==> config.mk <==
export PLATFORM = ihp-sg13g2
export DESIGN_NAME = nibble_compare_sequencer_flat
export DESIGN_NICKNAME = d
export VERILOG_FILES = /design/src/rtl/nibble_compare_sequencer_if.sv /design/src/rtl/nibble_compare_sequencer.sv /design/src/flat_wrapper.sv
export SDC_FILE = /design/constraint.sdc
export NUM_CORES = 1
export LEC_CHECK = 0
export BUFFER_PORTS_ARGS = -buffer_cell sg13g2_buf_2
export CAP_MARGIN = 20
export CORE_MARGIN = 22
export CORE_UTILIZATION = 25
export DETAILED_ROUTE_END_ITERATION = 7
export GPL_TIMING_DRIVEN = 0
export PLACE_DENSITY_LB_ADDON = 0.15
export SYNTH_ARGS = -nofsm -noshare
export SYNTH_HDL_FRONTEND = slang
export SYNTH_SLANG_ARGS = --single-unit
export TNS_END_PERCENT = 30
==> constraint.sdc <==
create_clock -name clk -period 1.1 [get_ports clk]
set_input_delay 0.11 -clock clk [delete_from_list [all_inputs] [get_ports clk]]
set_output_delay 0.11 -clock clk [all_outputs]
set_load 0.005 [all_outputs]
==> src/rtl/nibble_compare_sequencer_if.sv <==
// ------------------------------------------------------------------
// nibble_compare_sequencer_if : host handshake + comparator bus
// Rev 1.0
// ------------------------------------------------------------------
`default_nettype none
`timescale 1ns/1ps

interface nibble_compare_sequencer_if #(
  parameter int NIBBLES = 4
);
  logic                 start;
  logic [4*NIBBLES-1:0] a_in;
  logic [4*NIBBLES-1:0] b_in;
  logic [3:0]           cmp_a;
  logic [3:0]           cmp_b;
  logic                 cmp_agb;
  logic                 cmp_aeb;
  logic                 cmp_alb;
  logic                 busy;
  logic                 done;
  logic                 gt;
  logic                 eq;
  logic                 lt;
  logic                 err;

  modport slave (
    input  start, a_in, b_in, cmp_agb, cmp_aeb, cmp_alb,
    output cmp_a, cmp_b, busy, done, gt, eq, lt, err
  );

  modport master (
    output start, a_in, b_in, cmp_agb, cmp_aeb, cmp_alb,
    input  cmp_a, cmp_b, busy, done, gt, eq, lt, err
  );
endinterface

`default_nettype wire

==> src/rtl/nibble_compare_sequencer.sv <==
// ------------------------------------------------------------------
// nibble_compare_sequencer : MSB-first nibble-serial compare via an
// external 4-bit comparator. Rev 1.0
// ------------------------------------------------------------------
`default_nettype none
`timescale 1ns/1ps

module nibble_compare_sequencer #(
  parameter int NIBBLES = 4
) (
  input  logic                           clk,
  input  logic                           rst,
  nibble_compare_sequencer_if.slave      ctrl_io
);

  localparam int W    = 4 * NIBBLES;
  localparam int IDXW = (NIBBLES > 1) ? $clog2(NIBBLES) : 1;
  localparam logic [IDXW-1:0] C_IDX_MSB = IDXW'(NIBBLES - 1);

  localparam logic [1:0] ST_IDLE = 2'b00;
  localparam logic [1:0] ST_RUN  = 2'b01;
  localparam logic [1:0] ST_DONE = 2'b10;

  logic [1:0]      state_q, state_d;
  logic [IDXW-1:0] idx_q,   idx_d;
  logic [W-1:0]    a_q,     a_d;
  logic [W-1:0]    b_q,     b_d;
  logic            gt_q,    gt_d;
  logic            eq_q,    eq_d;
  logic            lt_q,    lt_d;
  logic            err_q,   err_d;

  logic [3:0]      nib_a_w;
  logic [3:0]      nib_b_w;
  logic [2:0]      flags_w;

  // Nibble select as an explicit mux so every operand bit is used.
  always_comb begin
    nib_a_w = 4'h0;
    nib_b_w = 4'h0;
    for (int i = 0; i < NIBBLES; i++) begin
      if (idx_q == IDXW'(i)) begin
        nib_a_w = a_q[4*i +: 4];
        nib_b_w = b_q[4*i +: 4];
      end
    end
  end

  assign flags_w = {ctrl_io.cmp_agb, ctrl_io.cmp_aeb, ctrl_io.cmp_alb};

  always_comb begin
    state_d = state_q;
    idx_d   = idx_q;
    a_d     = a_q;
    b_d     = b_q;
    gt_d    = gt_q;
    eq_d    = eq_q;
    lt_d    = lt_q;
    err_d   = err_q;
    case (state_q)
      ST_IDLE: begin
        if (ctrl_io.start) begin
          a_d     = ctrl_io.a_in;
          b_d     = ctrl_io.b_in;
          idx_d   = C_IDX_MSB;
          gt_d    = 1'b0;
          eq_d    = 1'b0;
          lt_d    = 1'b0;
          err_d   = 1'b0;
          state_d = ST_RUN;
        end
      end
      ST_RUN: begin
        case (flags_w)
          3'b100: begin
            gt_d    = 1'b1;
            state_d = ST_DONE;
          end
          3'b001: begin
            lt_d    = 1'b1;
            state_d = ST_DONE;
          end
          3'b010: begin
            if (idx_q == '0) begin
              eq_d    = 1'b1;
              state_d = ST_DONE;
            end else begin
              idx_d = idx_q - IDXW'(1);
            end
          end
          // Non-one-hot flags mean a broken comparator; flag it and stop.
          default: begin
            err_d   = 1'b1;
            state_d = ST_DONE;
          end
        endcase
      end
      ST_DONE: state_d = ST_IDLE;
      default: state_d = ST_IDLE;
    endcase
  end

  always_ff @(posedge clk) begin
    if (rst) begin
      state_q <= ST_IDLE;
      idx_q   <= '0;
      a_q     <= '0;
      b_q     <= '0;
      gt_q    <= 1'b0;
      eq_q    <= 1'b0;
      lt_q    <= 1'b0;
      err_q   <= 1'b0;
    end else begin
      state_q <= state_d;
      idx_q   <= idx_d;
      a_q     <= a_d;
      b_q     <= b_d;
      gt_q    <= gt_d;
      eq_q    <= eq_d;
      lt_q    <= lt_d;
      err_q   <= err_d;
    end
  end

  assign ctrl_io.cmp_a = (state_q == ST_RUN) ? nib_a_w : 4'h0;
  assign ctrl_io.cmp_b = (state_q == ST_RUN) ? nib_b_w : 4'h0;
  assign ctrl_io.busy  = (state_q != ST_IDLE);
  assign ctrl_io.done  = (state_q == ST_DONE);
  assign ctrl_io.gt    = gt_q;
  assign ctrl_io.eq    = eq_q;
  assign ctrl_io.lt    = lt_q;
  assign ctrl_io.err   = err_q;

endmodule

`default_nettype wire

==> src/flat_wrapper.sv <==
// flat-port wrapper written by rule: the top's interface ports become plain ports
module nibble_compare_sequencer_flat 
#(
  parameter int NIBBLES = 4
)
  (clk, rst, ctrl_io_start, ctrl_io_a_in, ctrl_io_b_in, ctrl_io_cmp_agb, ctrl_io_cmp_aeb, ctrl_io_cmp_alb, ctrl_io_cmp_a, ctrl_io_cmp_b, ctrl_io_busy, ctrl_io_done, ctrl_io_gt, ctrl_io_eq, ctrl_io_lt, ctrl_io_err);
  nibble_compare_sequencer_if #(.NIBBLES(NIBBLES)) ctrl_io_i ();
  input  logic clk;
  input  logic rst;
  input wire logic [$bits(ctrl_io_i.start)-1:0] ctrl_io_start;
  input wire logic [$bits(ctrl_io_i.a_in)-1:0] ctrl_io_a_in;
  input wire logic [$bits(ctrl_io_i.b_in)-1:0] ctrl_io_b_in;
  input wire logic [$bits(ctrl_io_i.cmp_agb)-1:0] ctrl_io_cmp_agb;
  input wire logic [$bits(ctrl_io_i.cmp_aeb)-1:0] ctrl_io_cmp_aeb;
  input wire logic [$bits(ctrl_io_i.cmp_alb)-1:0] ctrl_io_cmp_alb;
  output wire logic [$bits(ctrl_io_i.cmp_a)-1:0] ctrl_io_cmp_a;
  output wire logic [$bits(ctrl_io_i.cmp_b)-1:0] ctrl_io_cmp_b;
  output wire logic [$bits(ctrl_io_i.busy)-1:0] ctrl_io_busy;
  output wire logic [$bits(ctrl_io_i.done)-1:0] ctrl_io_done;
  output wire logic [$bits(ctrl_io_i.gt)-1:0] ctrl_io_gt;
  output wire logic [$bits(ctrl_io_i.eq)-1:0] ctrl_io_eq;
  output wire logic [$bits(ctrl_io_i.lt)-1:0] ctrl_io_lt;
  output wire logic [$bits(ctrl_io_i.err)-1:0] ctrl_io_err;
  assign ctrl_io_i.start = ctrl_io_start;
  assign ctrl_io_i.a_in = ctrl_io_a_in;
  assign ctrl_io_i.b_in = ctrl_io_b_in;
  assign ctrl_io_i.cmp_agb = ctrl_io_cmp_agb;
  assign ctrl_io_i.cmp_aeb = ctrl_io_cmp_aeb;
  assign ctrl_io_i.cmp_alb = ctrl_io_cmp_alb;
  assign ctrl_io_cmp_a = ctrl_io_i.cmp_a;
  assign ctrl_io_cmp_b = ctrl_io_i.cmp_b;
  assign ctrl_io_busy = ctrl_io_i.busy;
  assign ctrl_io_done = ctrl_io_i.done;
  assign ctrl_io_gt = ctrl_io_i.gt;
  assign ctrl_io_eq = ctrl_io_i.eq;
  assign ctrl_io_lt = ctrl_io_i.lt;
  assign ctrl_io_err = ctrl_io_i.err;
  nibble_compare_sequencer #(.NIBBLES(NIBBLES)) u_core (.clk(clk), .rst(rst), .ctrl_io(ctrl_io_i));
endmodule
==> ihp-sg13g2_excerpts/config.mk <==
# From ihp-sg13g2/config.mk (excerpt)
# A value set with ?= is a default, which the design's own settings replace.
export DONT_USE_CELLS += \
sg13g2_lgcp_1 \
sg13g2_sighold \
sg13g2_slgcp_1 \
sg13g2_dfrbp_2
export IO_PLACER_V ?= Metal2
export IO_PLACER_H ?= Metal3
export CORE_MARGIN ?= 17.5
export PLACE_DENSITY ?= 0.65
export MIN_ROUTING_LAYER    ?= Metal2
export MAX_ROUTING_LAYER    ?= Metal5
==> ihp-sg13g2_excerpts/tech.lef <==
# From ihp-sg13g2/lef/sg13g2_tech.lef (excerpt)
LAYER Metal1
  TYPE ROUTING ;
  DIRECTION HORIZONTAL ;
  PITCH 0.42 ;
  WIDTH 0.16 ;
END Metal1
LAYER Metal2
  TYPE ROUTING ;
  DIRECTION VERTICAL ;
  PITCH 0.48 ;
  WIDTH 0.20 ;
END Metal2
LAYER Metal3
  TYPE ROUTING ;
  DIRECTION HORIZONTAL ;
  PITCH 0.42 ;
  WIDTH 0.20 ;
END Metal3
LAYER Metal4
  TYPE ROUTING ;
  DIRECTION VERTICAL ;
  PITCH 0.48 ;
  WIDTH 0.20 ;
END Metal4
LAYER Metal5
  TYPE ROUTING ;
  DIRECTION HORIZONTAL ;
  PITCH 0.42 ;
  WIDTH 0.20 ;
END Metal5
# From ihp-sg13g2/lef/sg13g2_stdcell.lef (excerpt)
SITE CoreSite
  CLASS CORE ;
  SIZE 0.48 BY 3.78 ;
END CoreSite
==> ihp-sg13g2_excerpts/setRC.tcl <==
# From ihp-sg13g2/setRC.tcl (excerpt)
# Resistance in kohm and capacitance in pF, per um of wire. Final timing uses extracted values instead.
set_layer_rc -layer Metal2 -resistance 2.53519E-03 -capacitance 1.69121E-04
set_layer_rc -layer Metal3 -resistance 1.54329E-03 -capacitance 1.82832E-04
set_layer_rc -layer Metal4 -resistance 6.31424E-04 -capacitance 1.66454E-04
set_layer_rc -layer Metal5 -resistance 6.84051E-04 -capacitance 8.57431E-05
set_wire_rc -signal -resistance 2.07259E-03 -capacitance 1.73072E-04
set_wire_rc -clock -resistance 2.48603E-03 -capacitance 1.44812E-04
==> ihp-sg13g2_excerpts/cells.lib <==
/* Excerpt of the cell library that the flow read, with its values unchanged. It holds, for a
   selection of cell families, the type with the most total area after synthesis of run 1. Some
   cells of the worst setup path after synthesis of run 1 are included. Delay tables are given for
   some arcs of that path. Other cells, attributes and tables are omitted. */
/* ihp-sg13g2/lib/sg13g2_stdcell_typ_1p20V_25C.lib */
library (sg13g2_stdcell_typ_1p20V_25C) {
  delay_model : table_lookup;
  capacitive_load_unit (1,pf);
  leakage_power_unit : "1pW";
  time_unit : "1ns";
  voltage_unit : "1V";
  input_threshold_pct_fall : 50;
  input_threshold_pct_rise : 50;
  nom_temperature : 25;
  nom_voltage : 1.2;
  output_threshold_pct_fall : 50;
  output_threshold_pct_rise : 50;
  slew_lower_threshold_pct_fall : 20;
  slew_lower_threshold_pct_rise : 20;
  slew_upper_threshold_pct_fall : 80;
  slew_upper_threshold_pct_rise : 80;
  operating_conditions (sg13g2_stdcell_typ_1p20V_25C) {
    process : 1;
    temperature : 25;
    voltage : 1.2;
  }
  lu_table_template (TIMING_DELAY_7x7ds1) {
    variable_1 : input_net_transition;
    variable_2 : total_output_net_capacitance;
  }
  cell (sg13g2_a21oi_2) {
    area : 14.5152;
    cell_leakage_power : 228.946;
    pin (Y) {
      direction : "output";
      function : "!((A1*A2)+B1)";
      timing () {
        related_pin : "A1";
        timing_sense : negative_unate;
        timing_type : combinational;
        cell_rise (TIMING_DELAY_7x7ds1) {
          index_1 ("0.0186, 0.0966, 0.174, 0.3294, 0.6408, 1.263, 2.5074");
          index_2 ("0.001, 0.0468, 0.078, 0.1296, 0.216, 0.36, 0.6");
          values ( \
            "0.0426892, 0.17852, 0.269002, 0.418546, 0.668609, 1.08553, 1.78121", \
            "0.0672979, 0.210893, 0.301835, 0.45173, 0.702437, 1.11971, 1.81559", \
            "0.0802396, 0.238021, 0.330107, 0.480263, 0.7311, 1.14825, 1.84389", \
            "0.0951889, 0.285704, 0.384, 0.537452, 0.789222, 1.20678, 1.90207", \
            "0.110399, 0.361723, 0.476112, 0.64425, 0.905577, 1.32634, 2.02224", \
            "0.124845, 0.46811, 0.612654, 0.813549, 1.10723, 1.55231, 2.25791", \
            "0.1438, 0.608124, 0.804323, 1.06648, 1.4228, 1.93615, 2.69882" \
          );
        }
      }
    }
    pin (A1) {
      direction : "input";
      capacitance : 0.00581304;
    }
    pin (A2) {
      direction : "input";
      capacitance : 0.00608028;
    }
    pin (B1) {
      direction : "input";
      capacitance : 0.00564011;
    }
  }
  cell (sg13g2_buf_8) {
    area : 23.5872;
    cell_leakage_power : 692.69;
    pin (X) {
      direction : "output";
      function : "A";
    }
    pin (A) {
      direction : "input";
      capacitance : 0.00856578;
    }
  }
  cell (sg13g2_dfrbpq_1) {
    area : 48.9888;
    cell_leakage_power : 510.516;
    pin (Q) {
      direction : "output";
      function : "IQ";
    }
    pin (CLK) {
      direction : "input";
      capacitance : 0.00276968;
    }
    pin (D) {
      direction : "input";
      capacitance : 0.00141962;
    }
    pin (RESET_B) {
      direction : "input";
      capacitance : 0.00508666;
    }
    ff (IQ,IQN) {
      clear : "RESET_B'";
      clocked_on : "CLK";
      next_state : "D";
    }
  }
  cell (sg13g2_mux4_1) {
    area : 38.1024;
    cell_leakage_power : 464.975;
    pin (X) {
      direction : "output";
      function : "(A0*(!S0*!S1))+(A1*(S0*!S1))+(A2*(!S0*S1))+(A3*(S0*S1))";
    }
    pin (A0) {
      direction : "input";
      capacitance : 0.0027824;
    }
    pin (A1) {
      direction : "input";
      capacitance : 0.00275974;
    }
    pin (A2) {
      direction : "input";
      capacitance : 0.00278105;
    }
    pin (A3) {
      direction : "input";
      capacitance : 0.00284281;
    }
    pin (S0) {
      direction : "input";
      capacitance : 0.00824878;
    }
    pin (S1) {
      direction : "input";
      capacitance : 0.00501805;
    }
  }
  cell (sg13g2_nand2_2) {
    area : 10.8864;
    cell_leakage_power : 160.595;
    pin (Y) {
      direction : "output";
      function : "!(A*B)";
    }
    pin (A) {
      direction : "input";
      capacitance : 0.00559162;
    }
    pin (B) {
      direction : "input";
      capacitance : 0.00571313;
    }
  }
  cell (sg13g2_nor2_2) {
    area : 10.8864;
    pin (Y) {
      direction : "output";
      function : "!(A+B)";
      timing () {
        related_pin : "B";
        timing_sense : negative_unate;
        timing_type : combinational;
        cell_rise (TIMING_DELAY_7x7ds1) {
          index_1 ("0.0186, 0.0966, 0.174, 0.3294, 0.6408, 1.263, 2.5074");
          index_2 ("0.001, 0.0234, 0.039, 0.0648, 0.108, 0.18, 0.3");
          values ( \
            "0.0310609, 0.0993172, 0.144975, 0.219761, 0.344584, 0.552478, 0.899323", \
            "0.0515849, 0.133242, 0.179925, 0.255235, 0.380412, 0.588677, 0.935714", \
            "0.062146, 0.161613, 0.212425, 0.289809, 0.415365, 0.623506, 0.970105", \
            "0.0767924, 0.204997, 0.266687, 0.354271, 0.486423, 0.696637, 1.04305", \
            "0.0960221, 0.26652, 0.346924, 0.456857, 0.612191, 0.839146, 1.19266", \
            "0.121341, 0.34647, 0.454533, 0.599503, 0.797765, 1.07213, 1.46405", \
            "0.153764, 0.45101, 0.594452, 0.790402, 1.05603, 1.41106, 1.90204" \
          );
        }
      }
    }
    pin (A) {
      direction : "input";
      capacitance : 0.00580332;
    }
    pin (B) {
      direction : "input";
      capacitance : 0.00560432;
    }
  }
}
# Yosys cells after proc, flatten, opt, wreduce, memory -nomap -nowiden
# Index checks and enable logic that the tools add are counted.
# op_classes
mux	28
addsub	1
n_eq_ne	16
reduce_logical	12
# op_table
operator	count
$mux 4	10
$mux 2	6
$ne 2x2->1 const B	6
$reduce_and 3->1	3
$pmux 1 s2	4
$pmux 2 s2	2
$reduce_and 4->1	2
$eq 2x2->1 const B	3
$mux 1	6
$eq 2x1->1 const B	2
$logic_not 2->1	2
$reduce_and 2->1	2
$reduce_bool 2->1	2
$eq 3x1->1 const B	1
$eq 3x2->1 const B	1
$eq 3x3->1 const B	1
$ne 3x2->1 const B	1
$reduce_or 3->1	1
$ne 2x1->1 const B	1
$sub 2x1->2 const B	1
# word_totals
wordCells	65
register_bits	40
output_inout_bits	14
inputBits	38

# Logic depth before layout (Yosys ltp)
# Gate-level depths: netlist of run 1.
# logic_depth
word_depth	6
mapped_depth	6
mapped_depth_nobuf	4

# Worst setup path after synthesis of run 1
# OpenSTA, ideal clock, no wires.
# synth_path
path_kind	register to register
startpoint	reg u_core.state_q[0]
endpoint	reg u_core.a_q[2]
arrival_ns	0.744
path_stages_with_launch	6
period_less_slack_ns	0.872
n_path_buf	1
setup_slack_ns	0.228
cell_sequence	dfrbpq_1 nand2b_2 nor2_2 buf_8 nand2_2 a21oi_2
# synth_via
elab_chain_cells	2
# synth_lines
item	line_no	rtl
start: declaration	nibble_compare_sequencer.sv:24	logic [1:0] state_q, state_d;
start signal: assignment	nibble_compare_sequencer.sv:114	state_q <= state_d;
$logic_not 2->1	nibble_compare_sequencer.sv:60	case (state_q)
$reduce_and 2->1 (no line)	n/a	
end signal: assignment	nibble_compare_sequencer.sv:107	a_q <= '0;
end signal: assignment	nibble_compare_sequencer.sv:116	a_q <= a_d;
end: declaration	nibble_compare_sequencer.sv:26	logic [W-1:0] a_q, a_d;
# No other way between the ends.
# A chain may end at the register's enable or synchronous reset.

# Final worst setup path of run 1
# layout_path
startpoint	reg u_core.idx_q[0]
endpoint	out ctrl_io_cmp_a[2]
# layout_via
elab_chain_cells	6
# layout_lines
item	line_no	rtl
start: declaration	nibble_compare_sequencer.sv:25	logic [IDXW-1:0] idx_q, idx_d;
start signal: assignment	nibble_compare_sequencer.sv:115	idx_q <= idx_d;
$logic_not 2->1	nibble_compare_sequencer.sv:42	if (idx_q == IDXW'(i)) begin
$mux 4 (3 in a row)	nibble_compare_sequencer.sv:42	
$mux 4 *	nibble_compare_sequencer.sv:42	
$mux 4 *	nibble_compare_sequencer.sv:125	assign ctrl_io.cmp_a = (state_q == ST_RUN) ? nib_a_w : 4'h0;
end: declaration	flat_wrapper.sv:16	output wire logic [$bits(ctrl_io_i.cmp_a)-1:0] ctrl_io_cmp_a;
# Every way passes the cells marked *; elsewhere a longest branch is shown, timed or not.

# Use of the excerpt's cells after synthesis of run 1
# synth_cells_by_type
cell	count	total_area_um2
dfrbpq_1	40	1959.6
a21oi_2	29	420.9
nand2_2	29	315.7
mux4_1	8	304.8
buf_8	4	94.3
nor2_2	2	21.8
types not in the excerpt (20)	93	816.5
total	205	3933.6

# Slew, load and delay along the worst setup path after synthesis of run 1
# OpenSTA, ideal clock, no wires.
# synth_path_start
path_kind	register to register
launch_clock_arrival_ns	0.0000
# synth_arcs
cell	arc	edges	input_transition_ns	output_load_pF	arc_delay_ns
dfrbpq_1	CLK->Q	rise->fall	0.0000	0.0190	0.1893
nand2b_2	A_N->Y	fall->fall	0.0660	0.0136	0.1361
nor2_2	B->Y	fall->rise	0.0560	0.0419	0.1702
buf_8	A->X	rise->rise	0.1892	0.0595	0.1458
nand2_2	B->Y	rise->fall	0.0493	0.0059	0.0541
a21oi_2	A1->Y	fall->rise	0.0328	0.0014	0.0484
# synth_capture
arrival_ns	0.7439
required_time_ns	0.9717
setup_slack_ns	0.2278

==> results.md, run 1 <==
* Worst hold slack at around 0.043 ns
* Setup crit end kind: primary output
* Crit. path cell count at 5
* Flops & latches, synth at 40
* Port-buffer cells at 50
* Final WL at about 8400 microns
* Main synth FF type: dfrbpq_1
* Number of diodes at 0
* Critical path type: register to primary output
* CTS H-tree depth at 3
* Post-Syn Area at between 0.003 and 0.004 sq mm
* Share of cells above drive strength 1 at 0.4559
* Wire length per cell at between 20 and 30 microns
* Worst-path clk slew at 0.04 ns
* Final Hold Fails at 0
* Sequential share of the synthesized area at 0.4982
* ANT nets after route at 0
* CTS Sinks at 40
* Core Rows at 33
* Mean Syn Cell Area at between 15 and 20 sq um
* Count leader, synth: dfrbpq_1
* Detailed-route via count at ~1,600
* Delay-heaviest family, CP: buffers and inverters
* Clock skew at around 0.0032 ns
* Crit start category: register
* Worst Hold Path EP: u_core.a_q[8]
* Largest stage delay on the critical path at 0.21 ns
* RR Endpoint: u_core.b_q[13]
* Max-fanout violation count at 0
* Final period util at 0.9760
* Congestion Overflow GR at 0
* Worst r2r src: u_core.state_q[0]
* Pins Over Slew Limit at 0
* WP data required at 0.99 ns
* CTS tree: built
* Core area at 0.01563 sq mm
* Critical Path Fanout Max at 7
* Cell taking the most area after synthesis: dfrbpq_1
* Synth cell count leaders: dfrbpq_1 (40), nand2_1 (36), a21oi_2 (29), nand2_2 (29)
* Crit path max-delay cell type: mux4_1
* Largest net degree at the start of global routing at 9
* Max Cap Viol at 0
* Synth top area share at 0.4982
* Max frequency at 931.4 MHz
* Worst R2R Setup Slack at 0.07 ns
* Unrepaired setup endpoints after global routing: yes
* Largest cells by area after synthesis: dfrbpq_1 (50%), a21oi_2 (11%), nand2_2 (8.0%), mux4_1 (7.7%), nand2_1 (6.6%)
* Drt first-iter violations at 25
* Via density at a little under 5
* Boundary pin count at 52
* First-pass GRT wire length at between 10,000 and 15,000 microns
* Post-DP HPWL at 6625 microns
* Clock Latency Late Sink at 0.23 ns
* Hold Path Depth at 3
* Die width at 169.4 microns
* Max VDD drop at 11.03 mV
* First drt pass iteration count at 3
* PwrDens at 621.9 mW/mm^2
* Fin crit period at 1.074 ns
* Final setup viols at 0
* Worst path cell trace: buf_8, buf_16, mux4_1, and2_1, buf_2
* CTS max path bufs at 2
* Static leakage at 0.6799 uW
* Status: complete, no violations
* Final core occ at 0.3297
* Chip height at 169.4 microns
* CP Buf/Inv Count at 3
* Gpl congestion at 0.4870
* Reg2reg path depth at 7
* CTS root buf: buf_4
* Nets@finish at 369
* Drt drc at 0
* Type of the tightest min-delay check: input pin to register
* Cell variety after synth at 26
* Initial antenna violation count at 0
* Worst Tran Pin Value at 0.2612 ns
* Ys Warns at 1
* Synth Instances at 205
* Vias in the first global route at 1,885
* Setup TNS at 0 ns
* Slew headroom at 0.8958
* Starting Density at 0.2517
* CP arrival at 0.96 ns
* TritonCTS Buffers at 9
* Hold path startpoint: ctrl_io_a_in[8]
* P&R area growth vs syn at 31.00%
* Tap Count at 0
* GRT Total Usage at 0.04236
* Full die area at roughly 0.029 sq mm
logic make-up (layout without fill, tap and decap cells):
| logic type | count (synthesis) | count (layout) | share of synthesized area |
|---|---|---|---|
| compound gates | 41 | 41 | 0.1375 |
| buf+inv | 15 | 100 | 0.05212 |
| flops | 40 | 40 | 0.4982 |
| mux | 8 | 8 | 0.07749 |
| other cells | 1 | 40 | 0.001845 |
| simple gates | 100 | 100 | 0.2329 |
metrics by stage:
| step | setup WS, ns | cell area, sq um | total power, uW | std cells |
|---|---|---|---|---|
| floorplan | 0.2278 | 4217 | 2394 | 244 |
| global placement | -0.005238 | 4670 | 2526 | 294 |
| detailed placement | -0.2310 | 4765 | 2544 | 307 |
| CTS | 0.001334 | 5082 | 3235 | 324 |
| global route | -0.05065 | 5153 | 3354 | 329 |
| finish | 0.02636 | 5153 | 3205 | 329 |
worst max path at each step:
stage                      start           endpoint  slack [ns]
2_1_floorplan  u_core.state_q[0]      u_core.a_q[2]        0.23
3_3_place_gp   u_core.state_q[0]  u_core.ctrl_io.lt      -0.005
3_5_place_dp   u_core.state_q[0]      u_core.a_q[2]       -0.23
4_1_cts          u_core.idx_q[0]   ctrl_io_cmp_a[2]       0.001
5_1_grt          u_core.idx_q[0]   ctrl_io_cmp_a[1]       -0.05
6_report         u_core.idx_q[0]   ctrl_io_cmp_a[2]        0.03
what timing repair did:
action	in CTS	in global routing
hold buffers	0	0
resized for setup	18	7
endpoints found under the hold margin	0	0
endpoints found under the setup margin	35	34
pin swaps	1	1
setup buffers	8	5
sequential cells by signal, indices dropped and copies added, names as in the netlist:
| register | flops |
|---|---|
| u_core.ctrl_io.gt | 1 |
| u_core.idx_q | 2 |
| u_core.a_q | 16 |
| u_core.ctrl_io.eq | 1 |
| u_core.ctrl_io.lt | 1 |
| u_core.state_q | 2 |
| u_core.ctrl_io.err | 1 |
| u_core.b_q | 16 |
cells in the final DEF (no fill, tap or decap), types with 7 or more instances in the layout:
cell       n
a21oi_1    7
a21oi_2   29
and2_1     8
buf_1     17
buf_2     55
buf_4     19
dfrbpq_1  37
mux4_1     8
nand2_1   36
nand2_2   29
tiehi     40
tightest hold or removal path: cells and delay by family:
kind                   cells  cell delay, ns
buffers and inverters      1            0.06
AOI/OAI and AO/OA          1            0.04
and+or+nand+nor            1            0.03
per-layer routing:
layer	vias to the layer above	GRT usage	wire length, microns
Metal5	-	0	0
Metal4	0	0	11
Metal3	2	0.07018	3845
Metal2	689	0.1030	4587
Metal1	944	-	-
final cells by class:
class	count	area (sq um)
flip-flops and latches	40	1965
plain buffers	14	214.1
repair buffers	76	785.6
multi-input cells	149	1762
clock buffers	9	130.6
tie cells	40	290.3
fillers	1045	10470
inverters	1	5.443
report_power, final:
part / switching (uW) / internal (uW) / total (uW)
registers: 27.2 / 2070 / 2100
logic: 219 / 262 / 480
clock network: 327 / 300 / 628
total: 573 / 2630 / 3200
Note: power is estimated with default switching activity, not from simulation.
==> run 2: changes to the inputs <==
Settings changed: CORE_UTILIZATION 25 to 35, SLEW_MARGIN set to 0.
==> run 2 against run 1 <==
  * Wire length fell by 5.7%
  * Global-route usage is 0.77 points higher
  * Non-clock buffer count is 5 lower
  * Sequential cell count stayed put
  * Sequential power barely moved
  * Clock power decreased by 1%
  * Via count grew 0.67%
  * Critical path type unchanged
  * Largest power group unchanged
==> results.md, run 2 (synthesized netlist as in run 1, its figures left out) <==
* Status: complete, no violations
* Initial antenna violation count at 0 (unchanged)
* Starting Density at 0.3650 (+0.1133)
* CTS root buf: buf_4
* Reg2reg path depth at 7 (unchanged)
* Post-DP HPWL at 6234 microns (-5.9%)
* Metal2 WL at 4336 microns (-5.5%)
* Chip height at 150.0 microns (-11%)
* DR WL Metal3 at 3556 microns (-7.5%)
* Final period util at 0.9734 (-0.002628)
* Hold Path Depth at 3 (unchanged)
* Worst Tran Pin Value at 0.2762 ns (+0.01502 ns)
* Nets@finish at 364 (-1.4%)
* Multi-input logic area at 0.001762 sq mm (unchanged)
* Port-buffer cells at 50 (unchanged)
* WP data required at 0.99 ns (about the same)
* Clock Latency Late Sink at 0.22 ns (about the same)
* Drt first-iter violations at 42 (+68%)
* Hold path startpoint: ctrl_io_b_in[11]
* Worst-path clk slew at 0.04 ns (about the same)
* Congestion Overflow GR at 0 (unchanged)
* Detailed-route via count at 1,646 (+0.67%)
* Crit start category: register
* Worst path cell trace: buf_8, buf_16, mux4_1, and2_1, buf_2
* Clock skew at 0.002452 ns (-0.0007930 ns)
* Worst r2r src: u_core.state_q[0]
* First-pass GRT wire length at 11,890 microns (-8.3%)
* Register area at 0.001963 sq mm (about the same)
* Boundary pin count at 52 (unchanged)
* Drt drc at 0 (unchanged)
* Final WL at 7966 microns (-5.7%)
* Max frequency at 933.9 MHz (+0.27%)
* Final Hold Fails at 0 (unchanged)
* Critical path type: register to primary output
* Via density at 5.080 (+2.2%)
* Max VDD drop at 5.662 mV (-49%)
* Share of cells above drive strength 1 at 0.4537 (-0.002223)
* Fin cells at 324 (-1.5%)
* RR Endpoint: u_core.a_q[7]
* Commonest non-fill, non-tap cell in the layout: buf_2
* Die width at 150.0 microns (-11%)
* Type of the tightest min-delay check: input pin to register
* Setup TNS at 0 ns (unchanged)
* Worst R2R Setup Slack at 0.08 ns (about the same)
* Gpl congestion at 0.5002 (+2.7%)
* TritonCTS Buffers at 9 (unchanged)
* Worst Hold Path EP: u_core.b_q[11]
* First drt pass iteration count at 4 (+1)
* Unrepaired setup endpoints after global routing: yes
* Full die area at 0.02250 sq mm (-22%)
* GRT Total Usage at 0.05006 (+0.007696)
* CP arrival at 0.96 ns (about the same)
* Final setup viols at 0 (unchanged)
* Post-DP Area at 0.004765 sq mm (unchanged)
* Total power draw at 3182 uW (-0.72%)
* PwrDens at 625.3 mW/mm^2 (+0.55%)
* Max Cap Viol at 0 (unchanged)
* Top flop regs: u_core.a_q: 16 flops, u_core.b_q: 16 flops
* Core Rows at 27 (-18%)
* Core area at 0.01078 sq mm (-31%)
* CTS H-tree depth at 3 (unchanged)
* Wire length per cell at 24.59 microns (-4.2%)
* Largest net degree at the start of global routing at 9 (unchanged)
* Fillers at 661 (-37%)
* ANT nets after route at 0 (unchanged)
* Setup crit end kind: primary output
* Critical Path Fanout Max at 8 (+1)
* Largest stage delay on the critical path at 0.21 ns (about the same)
* CTS max path bufs at 2 (unchanged)
* Vias in the first global route at 1,793 (-4.9%)
* Crit path max-delay cell type: mux4_1
* Slew headroom at 0.8898 (-0.005989)
* Max-fanout violation count at 0 (unchanged)
* Tap Count at 0 (unchanged)
* Pins Over Slew Limit at 0 (unchanged)
* Metal4 routed wirelength at 74 microns (+570%)
* CTS tree: built
* DP Cell Count at 307 (unchanged)
* CTS Sinks at 40 (unchanged)
* Number of diodes at 0 (unchanged)
* Static leakage at 0.3794 uW (-44%)
* Post-layout instance area at 0.005088 sq mm (-1.3%)
* Worst hold slack at 0.04508 ns (+0.001698 ns)
* Fin crit period at 1.071 ns (-0.002891 ns)
* P&R area growth vs syn at 29.34%
* Most frequent cells in the layout: buf_2 (55), tiehi (40), dfrbpq_1 (38), nand2_1 (36)
## run 2: cell count changes in the layout (fill, tap and decap cells not counted), sizes merged
| cell | previous run | this run |
|---|---|---|
| buf | 99 | 94 |
## run 2: cell type report
type	instances	share of cell area
plain buffers	14	0.04208
tie cells	40	0.05706
inverters	1	0.001070
repair buffers	71	0.1419
flip-flops and latches	40	0.3859
clock buffers	9	0.02568
multi-input cells	149	0.3463
## run 2: worst max-delay path: cells and delay by family, from the launching register on
family / cells / cell delay (ns)
buf+inv: 3 / 0.24
flops: 1 / 0.20
mux: 1 / 0.21
simple gates: 1 / 0.09
## run 2: how the worst max path moves through the flow
stage	startpoint	endpoint	slack, ns	cells past startpoint
after floorplan	u_core.state_q[0]	u_core.a_q[2]	0.23	5
after global placement	u_core.state_q[0]	u_core.ctrl_io.err	0.06	4
after detailed placement	u_core.state_q[0]	u_core.a_q[2]	-0.22	6
after CTS	u_core.idx_q[0]	ctrl_io_cmp_b[2]	-0.003	5
after global routing	u_core.idx_q[0]	ctrl_io_cmp_b[2]	-0.03	5
final	u_core.idx_q[0]	ctrl_io_cmp_b[2]	0.03	5
## run 2: stage by stage
step,utilization,setup WS [ns]
floorplan,-,0.2278
global placement,0.4333,0.05511
detailed placement,0.4421,-0.2169
CTS,0.4653,-0.003371
global route,0.4721,-0.03364
finish,0.4721,0.02925
## run 2: report_power, final
part / switching [uW] / internal, uW / total (uW)
registers: 28.1 / 2070 / 2100
clock network: 320 / 300 / 620
logic: 214 / 251 / 465
total: 562 / 2620 / 3180
## run 2: metal layers
layer,vias up,part of all wire,track usage
Metal5,-,0,0
Metal4,0,0.0093,0
Metal2,700,0.54,0.1269
Metal1,931,-,-
Metal3,15,0.45,0.07913
## run 2: what timing repair did
| item | in CTS | in global routing |
|---|---|---|
| hold buffers | 0 | 0 |
| setup endpoints to repair | 38 | 36 |
| setup buffers | 4 | 4 |
| resized for setup | 19 | 2 |
| pin swaps | 1 | 1 |
==> run 3: changes to the inputs <==
Settings changed: PLACE_DENSITY set to 0.61, PLACE_DENSITY_LB_ADDON 0.15 to unset.
==> run 3 against run 2 <==
  * Final area rose by 1.3%
  * Wire length rose by 4.1%
  * Critical path depth did not move
  * Cell count rose by 0.93%
  * Global-route usage rose by 0.11 points
  * Sequential power barely moved
  * Clock power rose by 2%
  * Count of clock-buffer cells in the layout did not move
==> results.md, run 3 (synthesized netlist as in run 1, its figures left out) <==
* Final setup viols at 0 (unchanged)
* Final core occ at 0.4783 (+0.006229)
* CTS root buf: buf_4
* First drt pass iteration count at 4 (unchanged)
* Worst Tran Pin Value at 0.2858 ns (+0.009537 ns)
* CTS Sinks at 40 (unchanged)
* Number of diodes at 0 (unchanged)
* Final WL at 8293 microns (+4.1%)
* WP data required at 0.99 ns (about the same)
* CTS tree: built
* Congestion Overflow GR at 0 (unchanged)
* Critical Path Fanout Max at 8 (unchanged)
* Post-DP Area at 0.004765 sq mm (unchanged)
* Largest stage delay on the critical path at 0.21 ns (about the same)
* Max VDD drop at 8.419 mV (+49%)
* Slew headroom at 0.8860 (-0.003803)
* Clock Latency Late Sink at 0.23 ns (about the same)
* Nets@finish at 367 (+0.82%)
* Pins Over Slew Limit at 0 (unchanged)
* Largest net degree at the start of global routing at 9 (unchanged)
* CTS H-tree depth at 3 (unchanged)
* Via density at 4.976 (-2.1%)
* Commonest non-fill, non-tap cell in the layout: buf_2
* Core Rows at 27 (unchanged)
* Vias in the first global route at 1,789 (-0.22%)
* Tap Count at 0 (unchanged)
* Full die area at 0.02250 sq mm (unchanged)
* Status: complete, no violations
* Crit path max-delay cell type: mux4_1
* Boundary pin count at 52 (unchanged)
* Setup crit end kind: primary output
* Worst r2r src: u_core.state_q[0]
* Port-buffer cells at 50 (unchanged)
* PwrDens at 623.0 mW/mm^2 (-0.38%)
* Starting Density at 0.3650 (unchanged)
* CTS max path bufs at 2 (unchanged)
* Drt first-iter violations at 36 (-14%)
* Gpl congestion at 0.4989 (-0.26%)
* CP arrival at 0.96 ns (about the same)
* Drt drc at 0 (unchanged)
* Reg2reg path depth at 7 (unchanged)
* RR Endpoint: u_core.b_q[12]
* Detailed-route via count at 1,627 (-1.2%)
* Final Hold Fails at 0 (unchanged)
* Critical path type: register to primary output
* Wire length per cell at 25.36 microns (+3.1%)
* Max-fanout violation count at 0 (unchanged)
* TritonCTS Buffers at 9 (unchanged)
* P&R area growth vs syn at 31.04%
* Max frequency at 938.2 MHz (+0.46%)
* Core area at 0.01078 sq mm (unchanged)
* First-pass GRT wire length at 12,200 microns (+2.5%)
* Unrepaired setup endpoints after global routing: yes
* Die width at 150.0 microns (unchanged)
* Most frequent cells in the layout: buf_2 (54), tiehi (40), dfrbpq_1 (38), nand2_1 (35), nand2_2 (30)
* Static leakage at 0.3801 uW (+0.17%)
* Type of the tightest min-delay check: input pin to register
* Worst R2R Setup Slack at 0.04 ns (-0.04 ns)
* Crit start category: register
* Max Cap Viol at 0 (unchanged)
* GRT Total Usage at 0.05120 (+0.001137)
* Top flop regs: u_core.a_q: 16 flops, u_core.b_q: 16 flops
* Post-layout instance area at 0.005155 sq mm (+1.3%)
* Final period util at 0.9690 (-0.004425)
* Share of cells above drive strength 1 at 0.4618 (+0.008070)
* Hold_buf cts at 0 (unchanged)
* Critical Path Start: u_core.idx_q[0]
* Worst-path clk slew at 0.04 ns (about the same)
* Initial antenna violation count at 0 (unchanged)
* Fin crit period at 1.066 ns (-0.004868 ns)
* Worst path cell trace: buf_8, buf_16, mux4_1, and2_1, buf_2
* Post-DP HPWL at 6408 microns (+2.8%)
* ANT nets after route at 0 (unchanged)
* Crit path to: ctrl_io_cmp_b[2]
* Clock skew at 0.003096 ns (+0.0006433 ns)
* Chip height at 150.0 microns (unchanged)
[run 3: cell types whose count changed in the layout (fill, tap and decap cells not counted), sizes merged]
| cell | delta |
|---|---|
| buf | +3 |
[run 3: critical path: cells and delay by family, from the launching register on]
family	cells	cell delay [ns]
multiplexers	1	0.21
buffers and inverters	3	0.24
AND/OR/NAND/NOR	1	0.08
flip-flops	1	0.20
[run 3: worst min path at each step]
stage / from / end / slack [ns] / cells after the start
finish: rst / u_core.a_q[13] / 0.02 / 2
detailed placement: rst / u_core.a_q[13] / 0.25 / 2
CTS: rst / u_core.a_q[13] / 0.01 / 2
floorplan: ctrl_io_a_in[0] / u_core.a_q[0] / 0.21 / 2
global route: rst / u_core.a_q[13] / 0.01 / 2
global placement: ctrl_io_b_in[1] / u_core.b_q[1] / 0.28 / 3
[run 3: final cells by class]
cell class	instances	area [sq um]
clock buffers	9	130.6
fillers	651	5623
plain buffers	14	214.1
flip-flops and latches	40	1963
repair buffers	74	782.0
inverters	1	5.443
tie cells	40	290.3
multi-input cells	149	1769
[run 3: through the flow]
step / setup slack [ns] / hold slack (ns) / instances / TNS (ns) / power (uW)
6_report: 0.03412 / 0.01841 / 327 / 0 / 3211
5_1_grt: -0.02901 / 0.01066 / 327 / -0.1234 / 3327
4_1_cts: -0.001351 / 0.01051 / 324 / -0.001351 / 3201
3_5_place_dp: -0.1989 / 0.2544 / 307 / -5.288 / 2536
3_3_place_gp: 0.05458 / 0.2777 / 294 / 0 / 2513
2_1_floorplan: 0.2278 / 0.2092 / 244 / 0 / 2394
[run 3: timing repair]
action,CTS,global route
resized for setup,18,12
pin swaps,1,1
setup endpoints to repair,38,36
setup buffers,8,3
[run 3: per-layer routing]
layer	routed length [microns]	GRT usage	part of all wire
Metal2	4730	0.1322	0.57
Metal3	3484	0.07913	0.42
Metal4	79	0	0.0095
Metal5	0	0	0
[run 3: report_power, final]
part           total (uW)  switching [uW]  internal (uW)
clock                 630             330            300
combinational         483             219            265
sequential           2100            29.4           2070
